### src/rtl/sysid_check_master.sv
// -----------------------------------------------------------------------------
// sysid_check_master
//
// Avalon-MM read master placed directly downstream of the system-ID slave.
// After a start request it reads word 0 (system ID) and then word 1 (build
// timestamp). It compares both against build-time expected values and
// publishes pass / fail / timeout status for boot logic.
//
// A read that stalls for TIMEOUT_CYCLES consecutive waitrequest cycles is
// abandoned. The check is then retried from the ID word, up to MAX_RETRIES
// times. A data mismatch is never retried.
//
// Optional feature (macro SYSID_CHECK_AUTOSTART_EN):
//   When the macro is defined, the first full cycle after reset release acts
//   as an internal start pulse. A check therefore runs once without software.
//   When the macro is undefined, the block waits in IDLE for start.
//
// Ports:
//   clock            in   system clock, all state on the rising edge
//   reset            in   asynchronous, active-high reset
//   start            in   one-cycle check request, ignored while busy
//   avm_address      out  0 = ID word, 1 = timestamp word
//   avm_read         out  Avalon read strobe
//   avm_waitrequest  in   slave stall
//   avm_readdata     in   read data, valid in the completing cycle
//   busy             out  check in progress
//   done             out  check finished, results valid (level)
//   pass             out  done and both words matched
//   id_ok            out  captured ID equals EXPECTED_ID
//   ts_ok            out  captured timestamp equals EXPECTED_TS
//   timeout          out  done because the retries were exhausted
//   captured_id      out  last ID word read
//   captured_ts      out  last timestamp word read
//   retry_count      out  timed-out attempts in the current check
// -----------------------------------------------------------------------------
module sysid_check_master #(
   parameter logic [31:0] EXPECTED_ID    = 32'd102,
   parameter logic [31:0] EXPECTED_TS    = 32'd1526570516,
   parameter int          TIMEOUT_CYCLES = 255,
   parameter int          MAX_RETRIES    = 3
) (
   input  logic        clock,
   input  logic        reset,
   input  logic        start,
   output logic        avm_address,
   output logic        avm_read,
   input  logic        avm_waitrequest,
   input  logic [31:0] avm_readdata,
   output logic        busy,
   output logic        done,
   output logic        pass,
   output logic        id_ok,
   output logic        ts_ok,
   output logic        timeout,
   output logic [31:0] captured_id,
   output logic [31:0] captured_ts,
   output logic [7:0]  retry_count
);

   // The wait counter and retry_count are 8 bits wide. The limits are
   // clamped into that range so that an oversized parameter cannot wrap.
   localparam logic [7:0] TIMEOUT_LIMIT =
      (TIMEOUT_CYCLES > 255) ? 8'd255 :
      (TIMEOUT_CYCLES < 1)   ? 8'd1   : 8'(TIMEOUT_CYCLES);
   localparam logic [7:0] RETRY_LIMIT =
      (MAX_RETRIES > 255) ? 8'd255 :
      (MAX_RETRIES < 0)   ? 8'd0   : 8'(MAX_RETRIES);

   typedef enum logic [2:0] {
      S_IDLE,
      S_RD_ID,
      S_RD_TS,
      S_COMPARE,
      S_RETRY,
      S_DONE
   } state_t;

   state_t      r_state;
   logic        r_avm_read;
   logic        r_avm_address;
   logic        r_busy;
   logic        r_done;
   logic        r_pass;
   logic        r_id_ok;
   logic        r_ts_ok;
   logic        r_timeout;
   logic [31:0] r_captured_id;
   logic [31:0] r_captured_ts;
   logic [7:0]  r_retry_count;
   logic [7:0]  r_wait_cnt;

   state_t      w_nxt_state;
   logic        w_nxt_avm_read;
   logic        w_nxt_avm_address;
   logic        w_nxt_busy;
   logic        w_nxt_done;
   logic        w_nxt_pass;
   logic        w_nxt_id_ok;
   logic        w_nxt_ts_ok;
   logic        w_nxt_timeout;
   logic [31:0] w_nxt_captured_id;
   logic [31:0] w_nxt_captured_ts;
   logic [7:0]  w_nxt_retry_count;
   logic [7:0]  w_nxt_wait_cnt;

   logic        w_start;
   logic [7:0]  w_wait_inc;

`ifdef SYSID_CHECK_AUTOSTART_EN
   // r_auto_arm is 1 for the first clock after reset release. That clock
   // moves the arm flag into r_auto_start, so the internal start pulse is
   // seen during the first full cycle and is then gone for good.
   logic r_auto_arm;
   logic r_auto_start;

   always_ff @(posedge clock or posedge reset) begin
      if (reset) begin
         r_auto_arm   <= 1'b1;
         r_auto_start <= 1'b0;
      end else begin
         r_auto_start <= r_auto_arm;
         r_auto_arm   <= 1'b0;
      end
   end

   assign w_start = start | r_auto_start;
`else
   assign w_start = start;
`endif

   // Saturating increment of the wait counter.
   assign w_wait_inc = (r_wait_cnt == 8'hFF) ? 8'hFF : r_wait_cnt + 8'd1;

   // Next-state and next-output logic.
   // NOTE: every signal gets a hold-value default before the case. That way
   // no path through the block can leave a signal unassigned and infer a latch.
   always_comb begin
      w_nxt_state       = r_state;
      w_nxt_avm_read    = r_avm_read;
      w_nxt_avm_address = r_avm_address;
      w_nxt_busy        = r_busy;
      w_nxt_done        = r_done;
      w_nxt_pass        = r_pass;
      w_nxt_id_ok       = r_id_ok;
      w_nxt_ts_ok       = r_ts_ok;
      w_nxt_timeout     = r_timeout;
      w_nxt_captured_id = r_captured_id;
      w_nxt_captured_ts = r_captured_ts;
      w_nxt_retry_count = r_retry_count;
      w_nxt_wait_cnt    = r_wait_cnt;

      case (r_state)
         S_IDLE, S_DONE: begin
            if (w_start) begin
               w_nxt_state       = S_RD_ID;
               w_nxt_avm_read    = 1'b1;
               w_nxt_avm_address = 1'b0;
               w_nxt_busy        = 1'b1;
               w_nxt_done        = 1'b0;
               w_nxt_pass        = 1'b0;
               w_nxt_id_ok       = 1'b0;
               w_nxt_ts_ok       = 1'b0;
               w_nxt_timeout     = 1'b0;
               w_nxt_retry_count = 8'd0;
               w_nxt_wait_cnt    = 8'd0;
            end
         end

         S_RD_ID, S_RD_TS: begin
            if (avm_waitrequest) begin
               if (w_wait_inc >= TIMEOUT_LIMIT) begin
                  // Abandon the stalled read. It is retried from the ID word,
                  // or the check ends with timeout once the retries are used up.
                  w_nxt_avm_read    = 1'b0;
                  w_nxt_avm_address = 1'b0;
                  w_nxt_wait_cnt    = 8'd0;
                  if (r_retry_count < RETRY_LIMIT) begin
                     w_nxt_retry_count = r_retry_count + 8'd1;
                     w_nxt_state       = S_RETRY;
                  end else begin
                     w_nxt_timeout = 1'b1;
                     w_nxt_pass    = 1'b0;
                     w_nxt_done    = 1'b1;
                     w_nxt_busy    = 1'b0;
                     w_nxt_state   = S_DONE;
                  end
               end else begin
                  // Address and read are held while the slave stalls.
                  w_nxt_wait_cnt = w_wait_inc;
               end
            end else if (r_state == S_RD_ID) begin
               // Back-to-back read: the strobe stays high and only the address moves.
               w_nxt_captured_id = avm_readdata;
               w_nxt_wait_cnt    = 8'd0;
               w_nxt_avm_address = 1'b1;
               w_nxt_state       = S_RD_TS;
            end else begin
               w_nxt_captured_ts = avm_readdata;
               w_nxt_wait_cnt    = 8'd0;
               w_nxt_avm_read    = 1'b0;
               w_nxt_avm_address = 1'b0;
               w_nxt_state       = S_COMPARE;
            end
         end

         S_COMPARE: begin
            w_nxt_id_ok = (r_captured_id == EXPECTED_ID);
            w_nxt_ts_ok = (r_captured_ts == EXPECTED_TS);
            w_nxt_pass  = (r_captured_id == EXPECTED_ID) &&
                          (r_captured_ts == EXPECTED_TS);
            w_nxt_done  = 1'b1;
            w_nxt_busy  = 1'b0;
            w_nxt_state = S_DONE;
         end

         S_RETRY: begin
            w_nxt_wait_cnt    = 8'd0;
            w_nxt_avm_read    = 1'b1;
            w_nxt_avm_address = 1'b0;
            w_nxt_state       = S_RD_ID;
         end

         default: begin
            w_nxt_state       = S_IDLE;
            w_nxt_avm_read    = 1'b0;
            w_nxt_avm_address = 1'b0;
            w_nxt_busy        = 1'b0;
         end
      endcase
   end

   // State register.
   // NOTE: sequential blocks use non-blocking assignments only. All registers
   // then update from the same pre-edge values, whatever the order of statements.
   always_ff @(posedge clock or posedge reset) begin
      if (reset) r_state <= S_IDLE;
      else       r_state <= w_nxt_state;
   end

   // Registered outputs and datapath. Reset clears the captured words too,
   // so no data from an interrupted read survives.
   always_ff @(posedge clock or posedge reset) begin
      if (reset) begin
         r_avm_read    <= 1'b0;
         r_avm_address <= 1'b0;
         r_busy        <= 1'b0;
         r_done        <= 1'b0;
         r_pass        <= 1'b0;
         r_id_ok       <= 1'b0;
         r_ts_ok       <= 1'b0;
         r_timeout     <= 1'b0;
         r_captured_id <= 32'd0;
         r_captured_ts <= 32'd0;
         r_retry_count <= 8'd0;
         r_wait_cnt    <= 8'd0;
      end else begin
         r_avm_read    <= w_nxt_avm_read;
         r_avm_address <= w_nxt_avm_address;
         r_busy        <= w_nxt_busy;
         r_done        <= w_nxt_done;
         r_pass        <= w_nxt_pass;
         r_id_ok       <= w_nxt_id_ok;
         r_ts_ok       <= w_nxt_ts_ok;
         r_timeout     <= w_nxt_timeout;
         r_captured_id <= w_nxt_captured_id;
         r_captured_ts <= w_nxt_captured_ts;
         r_retry_count <= w_nxt_retry_count;
         r_wait_cnt    <= w_nxt_wait_cnt;
      end
   end

   assign avm_read    = r_avm_read;
   assign avm_address = r_avm_address;
   assign busy        = r_busy;
   assign done        = r_done;
   assign pass        = r_pass;
   assign id_ok       = r_id_ok;
   assign ts_ok       = r_ts_ok;
   assign timeout     = r_timeout;
   assign captured_id = r_captured_id;
   assign captured_ts = r_captured_ts;
   assign retry_count = r_retry_count;

endmodule

### config.mk
export PLATFORM = ihp-sg13g2
export DESIGN_NAME = sysid_check_master
export DESIGN_NICKNAME = d
export VERILOG_FILES = /design/src/rtl/sysid_check_master.sv
export SDC_FILE = /design/constraint.sdc
export NUM_CORES = 1
export LEC_CHECK = 0
export BUFFER_PORTS_ARGS = -buffer_cell sg13g2_buf_2
export CAP_MARGIN = 10
export CORE_MARGIN = 35
export CORE_UTILIZATION = 40
export DETAILED_ROUTE_END_ITERATION = 8
export PLACE_DENSITY_LB_ADDON = 0.08
export SETUP_SLACK_MARGIN = 0.4
export SLEW_MARGIN = 20
export SYNTH_ARGS = -nofsm -noshare
export SYNTH_HDL_FRONTEND = slang
export SYNTH_SLANG_ARGS = --single-unit
### constraint.sdc
create_clock -name clock -period 5.75 [get_ports clock]
set_clock_uncertainty 0.2 [all_clocks]
set_input_delay 0.575 -clock clock [delete_from_list [all_inputs] [get_ports clock]]
set_output_delay 0.575 -clock clock [all_outputs]
set_load 0.01 [all_outputs]
==> results.toml, run 1 <==
[clocking]
post_cts.repair.setup_buffers = 0
h-tree-depth = 4
cts.sinks = 91
path_clk_slew_ps = 40
holdBufCountCts = 0
cts_tree = "built"
ctsResizeCount = 0
clk_latency_ps = 330
cts-root-buf = "buf_4"
clockBufferDepth = 2
cts_inserted_buffers = 17

[timing]
fin_crit_sh_pct = 33.0
post-route-min-period_ps = 1900
grt_setup_unrepaired = "false"
final_hold_viol_count = 0
final-setup-viol-count = 0
drv_fanout = 1
slew_violations = 0
max_freq_mhz = 527
holdWs_ps = 84.2
max_slew_margin_pct = 83.7
setup_tns_ps = 0
worstMarginPinSlew_ps = 408

[yosys]
seq_area_frac_synth_pct = 59.7
syn-num-nets = 389
synth_comb_area_leader = "multiplexers"
syn-cell-area_mm2 = 0.00746
syn-mean-instance-area_um2 = 21.1
ys_types = 29
synth_compound_area_share_pct = 6.63
synth_warnings = 1
ys_ff_latch = 91
synthXorXnorAreaFrac_pct = 0.194
synth.area.mux_share_pct = 15.8
syn-instance-count = 353
synthSimpleGateAreaFrac_pct = 13.5

[global_routing]
grt_pass1_wl_um = 25800
antenna_found_initial = 0
grt_max_degree = 17
grt.overflow.total = 0
track_usage_pct = 5.56
grt_pass1_vias = 3380

[outcome]
status = "complete, but fails checks"
violations = "max-fanout violations"

[critical_path]
ff2ff_setup_slack_ps = 3850
ff2ff_path_depth = 8
crit_arrival_ps = 1910
startpoint = "r_state[1]"
path_max_fanout = 8
endpoint_kind = "register"
worstPathRequired_ps = 5760
critical_path_class = "register to register"
start_kind = "register"
reg2reg_from = "r_state[1]"

[die]
coreArea_mm2 = 0.0180
ios = 116
start_util_pct = 41.4
die_y_um = 207
core.rowCount = 35
taps = 0
die_w_um = 207
die-area_mm2 = 0.0427

[final_layout]
synthToLayoutAreaGrowth_pct = 20.3
final_util_pct = 49.8
drive_gt1_share_pct = 26.7
nNetsFinal = 538
diodes = 0

[route]
wl_um = 17600
drtPass1Iterations = 4
drt-vias-per-instance = 6.10
drtAntennaViolNets = 0
wl_per_cell_um = 34.9
drt_iter0_markers = 118
drc = 0
num_vias = 3080

[place]
place_congestion = 0.549
portBuffers = 115
post-dp-hpwl_um = 14700

[power]
powerDensity_mw_per_mm2 = 272
ir_drop_v = 0.00205
p_leak_nw = 618
p_total_mw = 2.44

[min_path]
min-delay-start = "retry_count[7]"
min_path_cells = 1
worstHoldPathType = "register to register"

[flow_run]
cap_viol_max_count = 0
==> flip-flops by register name (all words and copies together), names as in the netlist, 3 cells and up <==
name and flops:
captured_id 32, captured_ts 32, r_state 3, r_wait_cnt 8, retry_count 8
==> metrics by stage <==
| step | setup slack [ps] | area (um^2) | instances |
|---|---|---|---|
| after floorplan | 3200 | 7460 | 353 |
| after detailed placement | 3500 | 8560 | 483 |
| after global routing | 3580 | 8980 | 505 |
| final | 3850 | 8980 | 505 |
| after global placement | 3570 | 8560 | 483 |
| after CTS | 3850 | 8980 | 505 |
==> synth_stat cells <==
cell type / count / area, um^2
a22oi_1: 6 / 65.1
or2_1: 2 / 18.1
nand4_1: 12 / 131
nand2b_1: 8 / 72.6
xnor2_1: 1 / 14.5
buf_1: 9 / 65.3
nor2b_1: 4 / 36.3
or4_1: 1 / 14.5
and4_1: 2 / 29.0
inv_1: 21 / 114
nor2_1: 17 / 123
nor4_1: 13 / 142
nor3_2: 1 / 16.3
and3_1: 2 / 25.4
buf_4: 2 / 29.0
a221oi_1: 4 / 58.1
a21o_1: 5 / 63.5
buf_2: 6 / 54.4
dfrbpq_1: 91 / 4460
mux2_1: 65 / 1180
nor3_1: 7 / 63.5
buf_8: 2 / 47.2
nor2b_2: 1 / 12.7
nor4_2: 1 / 21.8
o21ai_1: 22 / 200
and2_1: 10 / 90.7
nand3_1: 12 / 109
nand2_1: 14 / 102
a21oi_1: 12 / 109
==> cell families (layout without fill, tap and decap cells) <==
family                 Yosys count  count (layout)
flip-flops                      91              91
AO/OA/AOI/OAI                   49              49
AND/OR/NAND/NOR                107             107
XOR/XNOR                         1               1
buffers and inverters           40             192
multiplexers                    65              65
==> final timing paths <==
kind / to
hold / removal: retry_count[7]
setup reg to reg: done
min in group asynchronous: r_wait_cnt[3]
setup / recovery: done
max in group asynchronous: captured_id[30]
hold reg to reg: retry_count[7]
==> placed cells by master (no fill, tap or decap), types with 2 or more instances in the layout <==
cell type  Yosys  final
nor2b_1        4      4
a22oi_1        6      6
inv_1         21     26
nand3_1       12     12
buf_2          6    115
dfrbpq_1      91     91
a21oi_1       12     12
mux2_1        65     65
buf_1          9     34
nor2_1        17     17
nor4_1        13     13
or2_1          2      2
o21ai_1       22     22
and3_1         2      2
a21o_1         5      5
and2_1        10     10
nor3_1         7      7
buf_8          2     16
nand2_1       14     14
nand4_1       12     12
and4_1         2      2
nand2b_1       8      8
a221oi_1       4      4
==> critical path, stage by stage, from the launching register on <==
cell and delay [ps]:
dfrbpq_1 240, buf_1 190, buf_1 160, nand2b_1 120, a21oi_1 150, a221oi_1 370, o21ai_1 150, o21ai_1 110
nand3_1 80
==> report_power, final <==
group	switching (mW)	total (mW)	internal, mW
sequential	0.140	1.36	1.22
clock	0.155	0.368	0.212
combinational	0.352	0.716	0.364
==> final cells by class <==
class | count | area [um^2]
multi-input cells | 222 | 2700
inverters | 21 | 114
clock inverters | 5 | 27.2
flip-flops and latches | 91 | 4460
fillers | 1038 | 9060
clock buffers | 17 | 392
repair buffers | 149 | 1290
==> routing by layer <==
layer	global-route usage, %	routed length (um)	vias to the layer above	share of wire (%)
Metal1	-	-	1629	-
Metal2	14.0	9720	1401	55
Metal3	8.79	7690	48	44
Metal4	0	192	2	1.1
Metal5	0	2	-	0.011
Note: power is estimated with default switching activity, not from simulation.
==> run 2: changes to the inputs <==
==> constraint.sdc (replaced) <==
create_clock -name clock -period 1.75 [get_ports clock]
set_clock_uncertainty 0.2 [all_clocks]
set_input_delay 0.175 -clock clock [delete_from_list [all_inputs] [get_ports clock]]
set_output_delay 0.175 -clock clock [all_outputs]
set_load 0.01 [all_outputs]
==> results.toml, run 2 (synthesis gave the netlist of run 1 again) <==
[min_path]
min_path_cells = 4
worstHoldPathType = "primary input to register"

[critical_path]
cpMaxStageDelayCell = "dfrbpq_2"
path_max_fanout = 6
reg2reg_from = "r_wait_cnt[5]"
critical_path.max_stage_delay_ps = 220
cp_cell_sequence = "and4_1 -> nand4_1 -> buf_1 -> buf_1 -> buf_1 -> buf_1 -> nor3_1 -> a21oi_1 -> nor2b_1"
cp_common_cell = "buf_1"
endpoint_kind = "register"
start_kind = "register"
startpoint = "r_wait_cnt[5]"
worstSetupEndpoint = "busy"
worstPathRequired_ps = 1770
timing.rr.end = "busy"
ff2ff_setup_slack_ps = 230
crit_arrival_ps = 1530
ff2ff_path_depth = 9
critical_path_class = "register to register"

[place]
place_congestion = 0.552
placed_cells = 496
portBuffers = 115
post-dp-hpwl_um = 14800

[final_layout]
finalNonFillerCells = 614
final_common_cell = "buf_2"
diodes = 0
synthToLayoutAreaGrowth_pct = 39.7
final_cell_mix = "buf_2 (127), buf_1 (81), dfrbpq_1 (77), mux2_1 (65), dlygate4sd3_1 (36)"
final_util_pct = 57.8
nNetsFinal = 637
drive_gt1_share_pct = 32.2

[clocking]
path_clk_slew_ps = 30
cts.sinks = 91
cts-root-buf = "buf_4"
cts_inserted_buffers = 17
clockBufferDepth = 2
h-tree-depth = 4
clk_latency_ps = 330
cts_tree = "built"

[global_routing]
grt_pass1_wl_um = 28100
grt_pass1_vias = 3745
track_usage_pct = 5.95
grt_max_degree = 17
antenna_found_initial = 0
grt.overflow.total = 0

[route]
drt-vias-per-instance = 5.70
drtPass1Iterations = 5
wl_um = 19400
drc = 0
num_vias = 3497
wl_per_cell_um = 31.7
drtAntennaViolNets = 0
drt_iter0_markers = 141

[timing]
grt_setup_unrepaired = "true"
final-setup-viol-count = 0
drv_fanout = 1
setup_tns_ps = 0
final_hold_viol_count = 0
slew_violations = 0
max_slew_margin_pct = 89.2
post-route-min-period_ps = 1520
worstMarginPinSlew_ps = 271
max_freq_mhz = 659
fin_crit_sh_pct = 86.7

[die]
start_util_pct = 41.4
die-area_mm2 = 0.0427
coreArea_mm2 = 0.0180
taps = 0
die_w_um = 207
die_y_um = 207
core.rowCount = 35
ios = 116

[outcome]
status = "complete, but fails checks"
violations = "max-fanout violations"

[flow_run]
cap_viol_max_count = 0

[power]
ir_drop_v = 0.00647
powerDensity_mw_per_mm2 = 830
p_leak_nw = 556
[run 2: cell count changes in the layout (fill, tap and decap cells not counted), moves of 9 or more]
cell           change
dlygate4sd3_1     +36
buf_1             +47
buf_4              +9
buf_2             +12
dfrbpq_1          -14
dfrbpq_2          +14
[run 2: what timing repair did]
action / in CTS / in global routing
hold buffers: 36 / 0
gates resized for setup: 37 / 32
setup buffers: 29 / 21
pin swaps: 27 / 29
endpoints found under the setup margin: 83 / 71
endpoints found under the hold margin: 73 / 0
[run 2: worst min path at each step]
| stage | from | endpoint | slack (ps) |
|---|---|---|---|
| finish | avm_waitrequest | r_state[2] | 40 |
| CTS | avm_waitrequest | avm_address | 10 |
| floorplan | r_wait_cnt[4] | r_wait_cnt[4] | 70 |
| global placement | retry_count[5] | retry_count[5] | 70 |
| global route | avm_waitrequest | r_state[2] | 30 |
| detailed placement | retry_count[5] | retry_count[5] | 80 |
[run 2: final cells by class]
| cell class | count | area (um^2) |
|---|---|---|
| timing repair buffer | 248 | 2500 |
| clock inverter | 5 | 27.2 |
| fill | 948 | 7600 |
| clock buffer | 27 | 464 |
| inverter | 21 | 122 |
| multi-input combinational | 222 | 2830 |
| sequential | 91 | 4480 |
[run 2: where the power goes]
part | total (mW) | internal (mW) | switching, mW
sequential | 4.51 | 4.02 | 0.492
clock | 1.30 | 0.762 | 0.536
combinational | 2.85 | 1.53 | 1.31
total | 8.66 | 6.32 | 2.34
[run 2: stage by stage]
stage / hold slack [ps] / instance area, um^2 / setup WS, ps / power (mW)
after global routing: 34.4 / 10400 / 167 / 9.15
final: 37.6 / 10400 / 232 / 8.66
after detailed placement: 76.2 / 8670 / 203 / 6.96
after floorplan: 68.9 / 7470 / 357 / 5.82
after CTS: 11.5 / 10100 / 291 / 8.53
after global placement: 73.7 / 8670 / 199 / 6.93
[run 2: per-layer routing]
metal,routed length [um],global-route usage (%)
Metal2,10900,15.2
Metal3,8170,9.21
Metal4,325,0
Metal5,0,0
[run 2: worst max-delay path, delay by kind of cell, from the launching register on]
kind	cells	cell delay (ps)
DFF	1	220
AOI/OAI and AO/OA	1	70
buffers and inverters	4	340
and+or+nand+nor	4	560
